===== src/rtl/dff_reg_arbiter_pkg.sv =====
// Shared definitions for the round-robin register arbiter: state encoding
// and default sizing.
package dff_reg_arbiter_pkg;

    localparam int unsigned N_REQ_DEF = 4;
    localparam int unsigned WIDTH_DEF = 8;
    localparam int unsigned ID_W_DEF  = 2;

    // Code 2'd3 is unused and treated as illegal by the sequencer.
    typedef enum logic [1:0] {
        S_IDLE  = 2'd0,
        S_GRANT = 2'd1,
        S_ACK   = 2'd2
    } state_e;

endpackage


===== src/rtl/dff_reg_arbiter_rr_pick.sv =====
// Combinational round-robin search: first set request after last_id_i,
// wrapping modulo N_REQ (valid for non-power-of-2 N_REQ).
module dff_reg_arbiter_rr_pick
    import dff_reg_arbiter_pkg::*;
#(
    parameter int unsigned N_REQ = N_REQ_DEF,
    parameter int unsigned ID_W  = ID_W_DEF
) (
    input  logic [N_REQ-1:0] req_i,
    input  logic [ID_W-1:0]  last_id_i,
    output logic [ID_W-1:0]  winner_o,
    output logic             found_o
);

    logic [ID_W:0] cand;

    always_comb begin
        winner_o = '0;
        found_o  = 1'b0;
        cand     = '0;
        // One extra bit holds last_id + offset (at most 2*N_REQ-1) before the wrap.
        for (int unsigned off = 1; off <= N_REQ; off++) begin
            cand = {1'b0, last_id_i} + (ID_W+1)'(off);
            if (cand >= (ID_W+1)'(N_REQ)) begin
                cand = cand - (ID_W+1)'(N_REQ);
            end
            if (!found_o && req_i[cand[ID_W-1:0]]) begin
                winner_o = cand[ID_W-1:0];
                found_o  = 1'b1;
            end
        end
    end

endmodule


===== src/rtl/dff_reg_arbiter.sv =====
// Round-robin arbiter and write sequencer for one shared register; grants one
// requester, captures its data slice, then pulses ack/q_valid for one cycle.
module dff_reg_arbiter
    import dff_reg_arbiter_pkg::*;
#(
    parameter int unsigned N_REQ = N_REQ_DEF,
    parameter int unsigned WIDTH = WIDTH_DEF,
    parameter int unsigned ID_W  = ID_W_DEF
) (
    input  logic                   clk,
    input  logic                   reset,
    input  logic [N_REQ-1:0]       req,
    input  logic [N_REQ*WIDTH-1:0] wdata,
    output logic [N_REQ-1:0]       gnt,
    output logic [N_REQ-1:0]       ack,
    output logic [WIDTH-1:0]       q,
    output logic                   q_valid,
    output logic [ID_W-1:0]        last_id,
    output logic                   busy
);

    state_e             state_q;
    logic [ID_W-1:0]    win_q;
    logic [ID_W-1:0]    last_id_q;
    logic [N_REQ-1:0]   gnt_q;
    logic [N_REQ-1:0]   ack_q;
    logic               q_valid_q;
    logic [WIDTH-1:0]   q_q;

    logic [ID_W-1:0]    pick_id;
    logic               pick_found;
    logic               load_en;
    logic [WIDTH-1:0]   slices [N_REQ];

    function automatic logic [N_REQ-1:0] onehot(input logic [ID_W-1:0] idx);
        return {{(N_REQ-1){1'b0}}, 1'b1} << idx;
    endfunction

    for (genvar i = 0; i < N_REQ; i++) begin : g_slice
        assign slices[i] = wdata[i*WIDTH +: WIDTH];
    end

    dff_reg_arbiter_rr_pick #(
        .N_REQ (N_REQ),
        .ID_W  (ID_W)
    ) u_rr_pick (
        .req_i     (req),
        .last_id_i (last_id_q),
        .winner_o  (pick_id),
        .found_o   (pick_found)
    );

    always_ff @(posedge clk or posedge reset) begin
        if (reset) begin
            state_q   <= S_IDLE;
            win_q     <= '0;
            gnt_q     <= '0;
            ack_q     <= '0;
            q_valid_q <= 1'b0;
            last_id_q <= ID_W'(N_REQ - 1);
        end else begin
            case (state_q)
                S_IDLE: begin
                    if (pick_found) begin
                        win_q   <= pick_id;
                        gnt_q   <= onehot(pick_id);
                        state_q <= S_GRANT;
                    end
                end
                S_GRANT: begin
                    // A winner that dropped its request before the write aborts silently.
                    if (req[win_q]) begin
                        ack_q     <= onehot(win_q);
                        q_valid_q <= 1'b1;
                        state_q   <= S_ACK;
                    end else begin
                        gnt_q   <= '0;
                        state_q <= S_IDLE;
                    end
                end
                S_ACK: begin
                    ack_q     <= '0;
                    q_valid_q <= 1'b0;
                    gnt_q     <= '0;
                    last_id_q <= win_q;
                    state_q   <= S_IDLE;
                end
                default: begin
                    ack_q     <= '0;
                    q_valid_q <= 1'b0;
                    gnt_q     <= '0;
                    state_q   <= S_IDLE;
                end
            endcase
        end
    end

    assign load_en = (state_q == S_GRANT) && req[win_q];

    always_ff @(posedge clk or posedge reset) begin
        if (reset) begin
            q_q <= '0;
        end else if (load_en) begin
            q_q <= slices[win_q];
        end
    end

    assign gnt     = gnt_q;
    assign ack     = ack_q;
    assign q       = q_q;
    assign q_valid = q_valid_q;
    assign last_id = last_id_q;
    assign busy    = (state_q != S_IDLE);

    gnt_onehot_a: assert property (@(posedge clk) disable iff (reset) $onehot0(gnt));
    ack_onehot_a: assert property (@(posedge clk) disable iff (reset) $onehot0(ack));
    ack_in_gnt_a: assert property (@(posedge clk) disable iff (reset) (|ack) |-> (ack == gnt));

endmodule


===== config.mk =====
export PLATFORM = ihp-sg13g2
export DESIGN_NAME = dff_reg_arbiter
export DESIGN_NICKNAME = d
export VERILOG_FILES = /design/src/rtl/dff_reg_arbiter_pkg.sv /design/src/rtl/dff_reg_arbiter_rr_pick.sv /design/src/rtl/dff_reg_arbiter.sv
export SDC_FILE = /design/constraint.sdc
export NUM_CORES = 1
export LEC_CHECK = 0
export ABC_AREA = 0
export BUFFER_PORTS_ARGS = -buffer_cell sg13g2_buf_2
export CORE_MARGIN = 18
export CORE_UTILIZATION = 44
export DETAILED_ROUTE_END_ITERATION = 8
export PLACE_DENSITY = 0.77
export REMOVE_ABC_BUFFERS = 1
export SLEW_MARGIN = 30
export SYNTH_ARGS = -nofsm -noshare
export SYNTH_HDL_FRONTEND = slang
export SYNTH_SLANG_ARGS = --single-unit

===== constraint.sdc =====
create_clock -name clk -period 1.2 [get_ports clk]
set_clock_uncertainty 0.2 [all_clocks]
set_input_delay 0 -clock clk [delete_from_list [all_inputs] [get_ports clk]]
set_output_delay 0 -clock clk [all_outputs]
set_load 0.005 [all_outputs]

## Yosys cells after proc, flatten, opt, wreduce, memory -nomap -nowiden

Index checks and enable logic that the tools add are counted.

| word-level totals | value |
|---|---|
| register bits | 23 |
| word-level logic and storage cells | 81 |
| output and inout bits | 20 |

| operators by class | value |
|---|---|
| shift operators | 2 |
| $add $sub $neg | 8 |
| bitwise logic cells | 2 |
| order comparisons | 10 |
| reduce and logical (&&, ||, !) cells | 12 |
| muxes and demuxes | 35 |
| equal/unequal tests | 5 |

Operators with widths:

| cell | number |
|---|---|
| $mux W2 | 10 |
| $bmux W8 S2 | 1 |
| $mux W8 | 2 |
| $pmux W4 S2 | 2 |
| $ge A3 B3 Y1 const B | 5 |
| $lt A2 B3 Y1 const B | 5 |
| $mux W4 | 3 |
| $bmux W1 S2 | 5 |
| $mux W1 | 10 |
| $shl A1 B2 Y4 const A | 2 |
| $sub A2 B1 Y2 const B | 4 |
| $add A2 B2 Y3 const B | 2 |
| $ne A2 B2 Y1 const B | 3 |
| $reduce_and A2 Y1 | 3 |
| $logic_and A1 B1 Y1 | 4 |
| $pmux W2 S2 | 1 |
| $add A2 B1 Y3 const B | 1 |
| $add A2 B3 Y3 const B | 1 |
| $logic_not A1 Y1 | 3 |
| $not A2 Y3 | 1 |
| $eq A2 B1 Y1 const B | 1 |
| $eq A2 B2 Y1 const B | 1 |
| $logic_not A2 Y1 | 1 |
| $pmux W1 S2 | 1 |
| 2 further kinds | 2 |

## Longest topological paths before layout

Gate-level depths: netlist of the first run.

| logic depth | value |
|---|---|
| depth after elaboration | 18 |
| gate-level depth with buffers | 6 |
| mapped depth without buffers | 5 |

## Hierarchy

From an unflattened synthesis of the first run, not the netlist that was laid out.

| unflattened totals | value |
|---|---|
| cells, all modules | 116 |
| area total of the unflattened synthesis | 2324.2 µm² |

By module, submodules not included:

| module | instances | sequential area each (µm²) | area each (µm²) | cells an instance |
|---|---|---|---|---|
| dff_reg_arbiter | 1 | 1126.7 | 2175.4 | 101 |
| dff_reg_arbiter_rr_pick | 1 | 0.0 | 148.7 | 15 |

## Worst setup path before layout of the first run

No wires, ideal clock.

| timing | value |
|---|---|
| kind | reg2reg |
| start point | reg win_q[0] |
| end point | reg q_q[0] (netlist: q[0]) |
| library setup time | 0.118 ns |
| buffers on the path | 2 |
| clock period less this slack | 1.202 ns |
| slack | -0.002 ns |
| data required time | 0.882 ns |
| arrival | 0.884 ns |
| stages on the path, launching flop included | 7 |
| cells stage by stage | dfrbpq_1 -> buf_8 -> mux4_1 -> nand2_2 -> or2_1 -> buf_8 -> mux2_1 |

| on the way | value |
|---|---|
| longest elaborated chain between the ends | 4 |

Ends and longest elaborated chain:

| item | line | source |
|---|---|---|
| from (decl) | dff_reg_arbiter.sv:23 | `logic [ID_W-1:0] win_q;` |
| from (signal assigned) | dff_reg_arbiter.sv:65 | `win_q <= pick_id;` |
| $not A2 Y3 (not written as such) | dff_reg_arbiter.sv:104 | `q_q <= slices[win_q];` |
| $bmux W8 S2 | dff_reg_arbiter.sv:104 |  |
| $mux W8 (not written as such) (2 in series) | dff_reg_arbiter.sv:104 |  |
| to (signal assigned) | dff_reg_arbiter.sv:104 |  |
| to (decl) | dff_reg_arbiter.sv:28 | `logic [WIDTH-1:0] q_q;` |

Several ways; a longest one is shown, not always the timed one. The select of a mux whose other input is x is not followed.
A chain may end at the register's enable or synchronous reset.

## Final worst setup path of the first run

| timing | value |
|---|---|
| start point | reg win_q[0] |
| end point | reg q_q[4] (netlist: q[4]) |

The elaborated chain is that of the path after synthesis.

==> results of run 1 <==
how the worst max path moves through the flow:
| stage | from | endpoint | cells past startpoint |
|---|---|---|---|
| after CTS | win_q[0]$_DFFE_PP0P_ | q[3]$_DFFE_PP0P_ | 5 |
| after global placement | win_q[0]$_DFFE_PP0P_ | ack[1]$_DFFE_PP0P_ | 5 |
| final | win_q[0]$_DFFE_PP0P_ | q[4]$_DFFE_PP0P_ | 5 |
| after global routing | win_q[0]$_DFFE_PP0P_ | q[4]$_DFFE_PP0P_ | 5 |
| after detailed placement | win_q[0]$_DFFE_PP0P_ | ack[1]$_DFFE_PP0P_ | 5 |
| after floorplan | win_q[0]$_DFFE_PP0P_ | q[1]$_DFFE_PP0P_ | 4 |
layout by cell type, fill, tap and decap left out, drive strengths merged:
cell type     n
a21o          2
a21oi         8
a221oi        1
a22oi         1
and2          3
buf          81
dfrbpq       23
dlygate4sd3  35
inv           9
mux2         10
mux4          9
nand2        11
nand2b        3
nand4         2
nor2          3
nor2b         1
nor4          1
o21ai         7
or2           3
or3           2
power by group through the flow:
stage | Clock [mW] | Sequential [mW] | Combinational, mW
3_5_place_dp | 0 | 1.71 | 1.37
3_3_place_gp | 0 | 1.70 | 1.33
6_report | 0.322 | 1.72 | 1.55
4_1_cts | 0.327 | 1.70 | 1.44
2_1_floorplan | 0 | 1.77 | 0.748
5_1_grt | 0.354 | 1.75 | 1.67
area by class of cell:
class / count / share of cell area (%)
Clock buffer: 5 / 2.08
Multi-Input combinational cell: 67 / 28.1
Inverter: 8 / 1.25
Sequential cell: 23 / 32.4
Clock inverter: 1 / 0.156
Timing Repair Buffer: 111 / 36.0
synthesized netlist by cell type (all sizes together):
master  instances  area, um2
nand4           2       21.8
and2            3       27.2
inv             8       43.5
or3             2       25.4
a21oi           8       72.6
a21o            2       25.4
a22oi           1       10.8
mux4            9        343
nand2          11       83.5
a221oi          1       14.5
o21ai           7       63.5
nand2b          3       27.2
mux2           10        181
nor2            3       21.8
or2             3       27.2
buf             5       76.2
dfrbpq         23       1130
nor4            1       10.9
nor2b           1       9.07
state kept, by name, summed over array words and instances, names as in the netlist:
register and count:
ack 4, last_id 2, q 8, gnt 4, win_q 2, q_valid 1
state_q 2
logic make-up (layout without fill, tap and decap cells):
kind of cell           count (synthesis)  count (layout)  share of synthesized area, %
AOI/OAI and AO/OA                     19              19                          8.45
buffers and inverters                 13             125                          5.41
DFF                                   23              23                          50.9
muxes                                 19              19                          23.7
and+or+nand+nor                       29              29                          11.5
per-layer routing:
layer	part of all wire, %	routed length (um)	track usage, %
Metal5	0.10	7	0
Metal4	16	1120	2.63
Metal2	53	3710	25.3
Metal3	31	2140	9.25
stage by stage:
stage / power, mW / util, % / instance area (um2)
floorplan: 2.52 / - / 2140
global placement: 3.03 / 58.0 / 2790
detailed placement: 3.08 / 58.0 / 2790
CTS: 3.47 / 71.7 / 3440
global route: 3.77 / 72.7 / 3490
finish: 3.60 / 72.7 / 3490
critical path: cells and delay by family (launching register included):
| family | cells | cell delay (ns) |
|---|---|---|
| simple gates | 2 | 0.25 |
| mux | 2 | 0.35 |
| buf+inv | 1 | 0.10 |
| flops | 1 | 0.20 |
timing repair:
item                                    CTS  global route
hold buffers                             35             0
setup buffers                             0             4
pin swaps                                 0             5
endpoints found under the setup margin    2            15
hold endpoints to repair                 16             0
gates cloned                              0             0
resized for setup                         2             6
==> summary.md, run 1 <==
| Metric | Value |
|---|---|
| IO Port Bufs | `57` |
| Post-layout minimum cycle time | `~1.2 ns` |
| Total grt overflow | `0` |
| Comb pwr share | `43.2%` |
| DP Worst Slack | `-0.00642 ns` |
| Max-fanout violation count | `0` |
| N_diodes | `0` |
| CTS clk-pin slew, worst paths | `roughly 0.05 ns` |
| Setup slack after layout | `-0.0152 ns` |
| Nets | `roughly 250` |
| Crit Path Max Fanout | `8` |
| Die span in y | `107 um` |
| IO Pins | `58` |
| DR vias | `1,352` |
| Worst path arrival time | `between 1 and 1.5 ns` |
| Synth cell types | `22` |
| Seq. cell area | `approximately 1100 um2` |
| CP cell instances | `mux4_1 > nand2_2 > or2_1 > buf_8 > mux2_1` |
| Clk pwr share | `under 10%` |
| Syn Inst Count | `103` |
| Largest buffer count on any clock path | `2` |
| Starting Density | `46.1%` |
| Tapcells inserted | `0` |
| Final Hold Vio Count | `0` |
| Die area | `11,400 um2` |
| Switch Pwr | `0.972 mW` |
| TritonCTS Buffers | `5` |
| Synthesis-to-layout area growth | `57.8%` |
| Crit Path Class | `flip-flop to flip-flop` |
| Flops & latches, synth | `23` |
| Final setup fails | `7` |
| Failing checks | `setup timing` |
| Final Non-Filler Cells | `215` |
| Cell Area, Synth | `2210 um2` |
| CP max stage cell | `mux4_1` |
| Largest net degree at the start of global routing | `9` |
| Fill cells | `196` |
| Hold Crit Endpoint | `gnt[2]$_DFFE_PP0P_` |
| Fin. max-slew vios | `0` |
| Wire per inst | `32.5 um` |
| Max VDD drop | `8710 uV` |
| Hold depth | `4` |
| Mapped Avg Cell Area | `between 20 and 25 um2` |
| GRT Overall Usage | `just under 9%` |
| Crit path required time | `1.08 ns` |
| Reg2reg setup slack | `-0.02 ns` |
| P_int | `2.63 mW` |
| Final ANT Viol Nets | `0` |
| Critical Path Max Stage Delay | `~0.21 ns` |
| Depth of the worst register-to-register path | `5` |
| Setup crit start kind | `flip-flop` |
| Reg-to-reg endpoint | `q[4]$_DFFE_PP0P_` |
| Placeable Area | `4800 um2` |
| Tcrit/Tclk final | `101%` |
| Max Freq | `823 MHz` |
| Number of global-route vias before repair | `1,323` |
| Detailed-route vias per instance | `6.29` |
| Minimum hold slack | `0.00369 ns` |
| Pwr dens | `1030 nW/um2` |
| Seq pwr share | `between 40% and 50%` |
| First-pass GRT wire length | `10,000 um` |
| Post-DP HPWL | `4140 um` |
| CTS tree | `done` |
| Leakage | `117 nW` |
| Rows | `18` |
| Critical R2R Launch | `win_q[0]$_DFFE_PP0P_` |
| Status | `finished with violations` |
| First-iteration detailed-routing DRC count | `110` |
| H-tree depth | `2` |
| RSZ-0062 raised after global routing | `yes` |
| CP Capture Type | `flip-flop` |
| Yosys Warn Count | `1` |
| Die W | `107 um` |
| Worst relative slew slack | `approximately 90%` |
| Switch share | `~27%` |
| Min-delay src | `req[1]` |
| Slew @ Worst Pin | `0.243 ns` |
| Fin Setup TNS | `-0.0579 ns` |
| Share of cells above drive strength 1 | `between 30 and 40%` |
| GP Congestion | `0.509` |
| Sink Count | `23` |
| Residual DRC | `0` |
| Multi-input gate area | `between 900 and 1000 um2` |
| Worst skew pair latency | `0.19 ns` |
| Initial antenna violation count | `0` |
| DRT Pass-1 Iters | `4` |
| Post-Route WL | `6980 um` |
| CTS root buf | `buf_4` |
| Hold Path Class | `primary input to flip-flop` |
| Register area share after synthesis | `50.9%` |
| Max_cap viols | `0` |
| Placed cell count | `170` |
Note: power is estimated with default switching activity, not from simulation.
==> inputs of run 2 (changes only) <==
--- a/config.mk
+++ b/config.mk
@@ -8,8 +8,11 @@
 export ABC_AREA = 0
 export BUFFER_PORTS_ARGS = -buffer_cell sg13g2_buf_2
+export CELL_PAD_IN_SITES_DETAIL_PLACEMENT = 1
+export CELL_PAD_IN_SITES_GLOBAL_PLACEMENT = 1
+export CORE_ASPECT_RATIO = 0.75
 export CORE_MARGIN = 18
-export CORE_UTILIZATION = 44
+export CORE_UTILIZATION = 35
 export DETAILED_ROUTE_END_ITERATION = 8
-export PLACE_DENSITY = 0.77
+export PLACE_DENSITY_LB_ADDON = 0.1
 export REMOVE_ABC_BUFFERS = 1
 export SLEW_MARGIN = 30
==> constraint.sdc (replaced) <==
create_clock -name clk -period 1.2 [get_ports clk]
set_clock_uncertainty 0.2 [all_clocks]
set_input_delay 0.24 -clock clk [delete_from_list [all_inputs] [get_ports clk]]
set_output_delay 0.24 -clock clk [all_outputs]
set_load 0.005 [all_outputs]
==> run 2 against run 1 <==
The flow now finishes without violations. Register-to-register slack improved by 0.02 ns. Core utilization fell by 21 points. Power fell by 2.6%. Global-route usage fell by 2.6 points. Routed wire length fell by 20%. Die area rose by 17%. Count of clock-buffer cells in the layout did not move. Worst hold slack improved by 0.089 ns. Fmax rose by 1.4%. Non-clock buffer count fell by 25. Combinational power fell by 5%. Largest power group unchanged.
==> summary.md, run 2 (synthesis gave the netlist of run 1 again) <==
| Metric | Value |
|---|---|
| Fin. max-slew vios | `0` |
| IO Port Bufs | `between 50 and 60` |
| Share of cells above drive strength 1 | `42.1%` |
| N_diodes | `0` |
| GRT Overall Usage | `6.10%` |
| CTS tree | `done` |
| Crit Path Class | `flip-flop to flip-flop` |
| Largest buffer count on any clock path | `2` |
| Tcrit/Tclk final | `99.8%` |
| Nets | `229` |
| CTS clk-pin slew, worst paths | `0.04 ns` |
| Leakage | `178 nW` |
| Wire per inst | `approximately 30 um` |
| Most frequent cells in the layout | `buf_2 (61), dfrbpq_1 (21), buf_1 (19)` |
| P_int | `2.60 mW` |
| CP Capture Type | `flip-flop` |
| Commonest non-fill, non-tap cell in the layout | `buf_2` |
| Setup slack after layout | `0.00182 ns` |
| Final Hold Vio Count | `0` |
| Die W | `between 100 and 150 um` |
| Number of global-route vias before repair | `1,218` |
| Starting Density | `37.7%` |
| Hold depth | `2` |
| Post-DP HPWL | `4580 um` |
| Rows | `17` |
| Slew @ Worst Pin | `0.283 ns` |
| Final setup fails | `0` |
| Final ANT Viol Nets | `0` |
| Seq pwr share | `48.6%` |
| Setup crit start kind | `flip-flop` |
| Hold Path Class | `flip-flop to flip-flop` |
| TritonCTS Buffers | `5` |
| Max reg flops | `8` |
| Switch Pwr | `between 0.9 and 1 mW` |
| CTS root buf | `buf_4` |
| Largest net degree at the start of global routing | `9` |
| Max Freq | `835 MHz` |
| DP Area | `approximately 2900 um2` |
| Depth of the worst register-to-register path | `5` |
| DRT Pass-1 Iters | `4` |
| Crit path required time | `1.08 ns` |
| GP Congestion | `0.513` |
| H-tree depth | `2` |
| Placeable Area | `5860 um2` |
| Post-Route WL | `5610 um` |
| RSZ-0062 raised after global routing | `yes` |
| Synthesis-to-layout area growth | `38.1%` |
| Reg2reg setup slack | `0.002 ns` |
| Residual DRC | `0` |
| Detailed-route vias per instance | `5.64` |
| First-pass GRT wire length | `approximately 8600 um` |
| Sink Count | `23` |
| Total Power | `3.51 mW` |
| Post-layout minimum cycle time | `1.20 ns` |
| Worst path arrival time | `1.08 ns` |
| Max VDD drop | `8170 uV` |
| Max_cap viols | `0` |
| Die area | `~13,000 um2` |
| IO Pins | `58` |
| Pwr dens | `1150 nW/um2` |
| DP Worst Slack | `-0.152 ns` |
| Comb pwr share | `42.3%` |
| Fill cells | `397` |
| Initial antenna violation count | `0` |
| Worst relative slew slack | `88.7%` |
| Die span in y | `105 um` |
| Max-fanout violation count | `0` |
| Hold-fix buffers, CTS | `0` |
| Final standard cell area without fillers | `3050 um2` |
| Total grt overflow | `0` |
| Crit Path Max Fanout | `5` |
| Switch share | `25.8%` |
| First-iteration detailed-routing DRC count | `56` |
| Clk pwr share | `9.0%` |
| Worst skew pair latency | `0.19 ns` |
| DR vias | `~1,100` |
| Tapcells inserted | `0` |
| Status | `complete, no violations` |
## run 2: per-stage QoR
stage               utilization (%)  hold slack [ns]  std cells  TNS, ns
detailed placement             49.5           0.0797        179    -1.27
finish                         52.1           0.0922        190        0
global placement               49.5           0.0785        179   -0.836
floorplan                         -           0.0698         98    -2.51
global route                   52.1            0.111        190   -0.390
CTS                            51.0           0.0926        186        0
## run 2: layout make-up
| cell class | count | area (um2) | share of cell area, % |
|---|---|---|---|
| Timing Repair Buffer | 86 | 815 | 26.7 |
| Clock inverter | 1 | 5.44 | 0.178 |
| Sequential cell | 23 | 1130 | 37.0 |
| Multi-Input combinational cell | 67 | 987 | 32.3 |
| Clock buffer | 5 | 72.6 | 2.38 |
| Inverter | 8 | 43.5 | 1.43 |
## run 2: path summary, 6_finish.rpt
| kind | endpoint | from |
|---|---|---|
| max | gnt[3]$_DFFE_PP0P_ | last_id[1]$_DFFE_PP1P_ |
| min | gnt[0]$_DFFE_PP0P_ | gnt[0]$_DFFE_PP0P_ |
| max reg2reg | gnt[3]$_DFFE_PP0P_ | last_id[1]$_DFFE_PP1P_ |
| min reg2reg | gnt[0]$_DFFE_PP0P_ | gnt[0]$_DFFE_PP0P_ |
| max in group asynchronous | state_q[0]$_DFFE_PP0P_ | reset |
| min in group asynchronous | q[1]$_DFFE_PP0P_ | reset |
## run 2: layer usage
metal | vias to the layer above | GRT usage [%] | routed length, um
Metal2 | 493 | 16.4 | 3250
Metal4 | 0 | 0 | 31
Metal3 | 10 | 8.89 | 2320
Metal5 | - | 0 | 0
Metal1 | 569 | - | -
## run 2: power by group through the flow
stage          combinational, mW  sequential, mW  clock, mW
2_1_floorplan              0.748            1.77          0
3_3_place_gp                1.41            1.71          0
3_5_place_dp                1.44            1.72          0
4_1_cts                     1.45            1.71      0.332
5_1_grt                     1.64            1.74      0.363
6_report                    1.48            1.71      0.317
## run 2: worst max-delay path: stages (launching register included)
cell and delay [ns]:
dfrbpq_2 0.22, mux2_1 0.18, a22oi_1 0.10, o21ai_1 0.15, and2_1 0.12, a21o_1 0.12
## run 2: what timing repair did
action                                  in CTS  in global routing
resized for setup                            2                  8
pin swaps                                    0                  6
endpoints found under the setup margin      11                 16
setup buffers                                1                  4
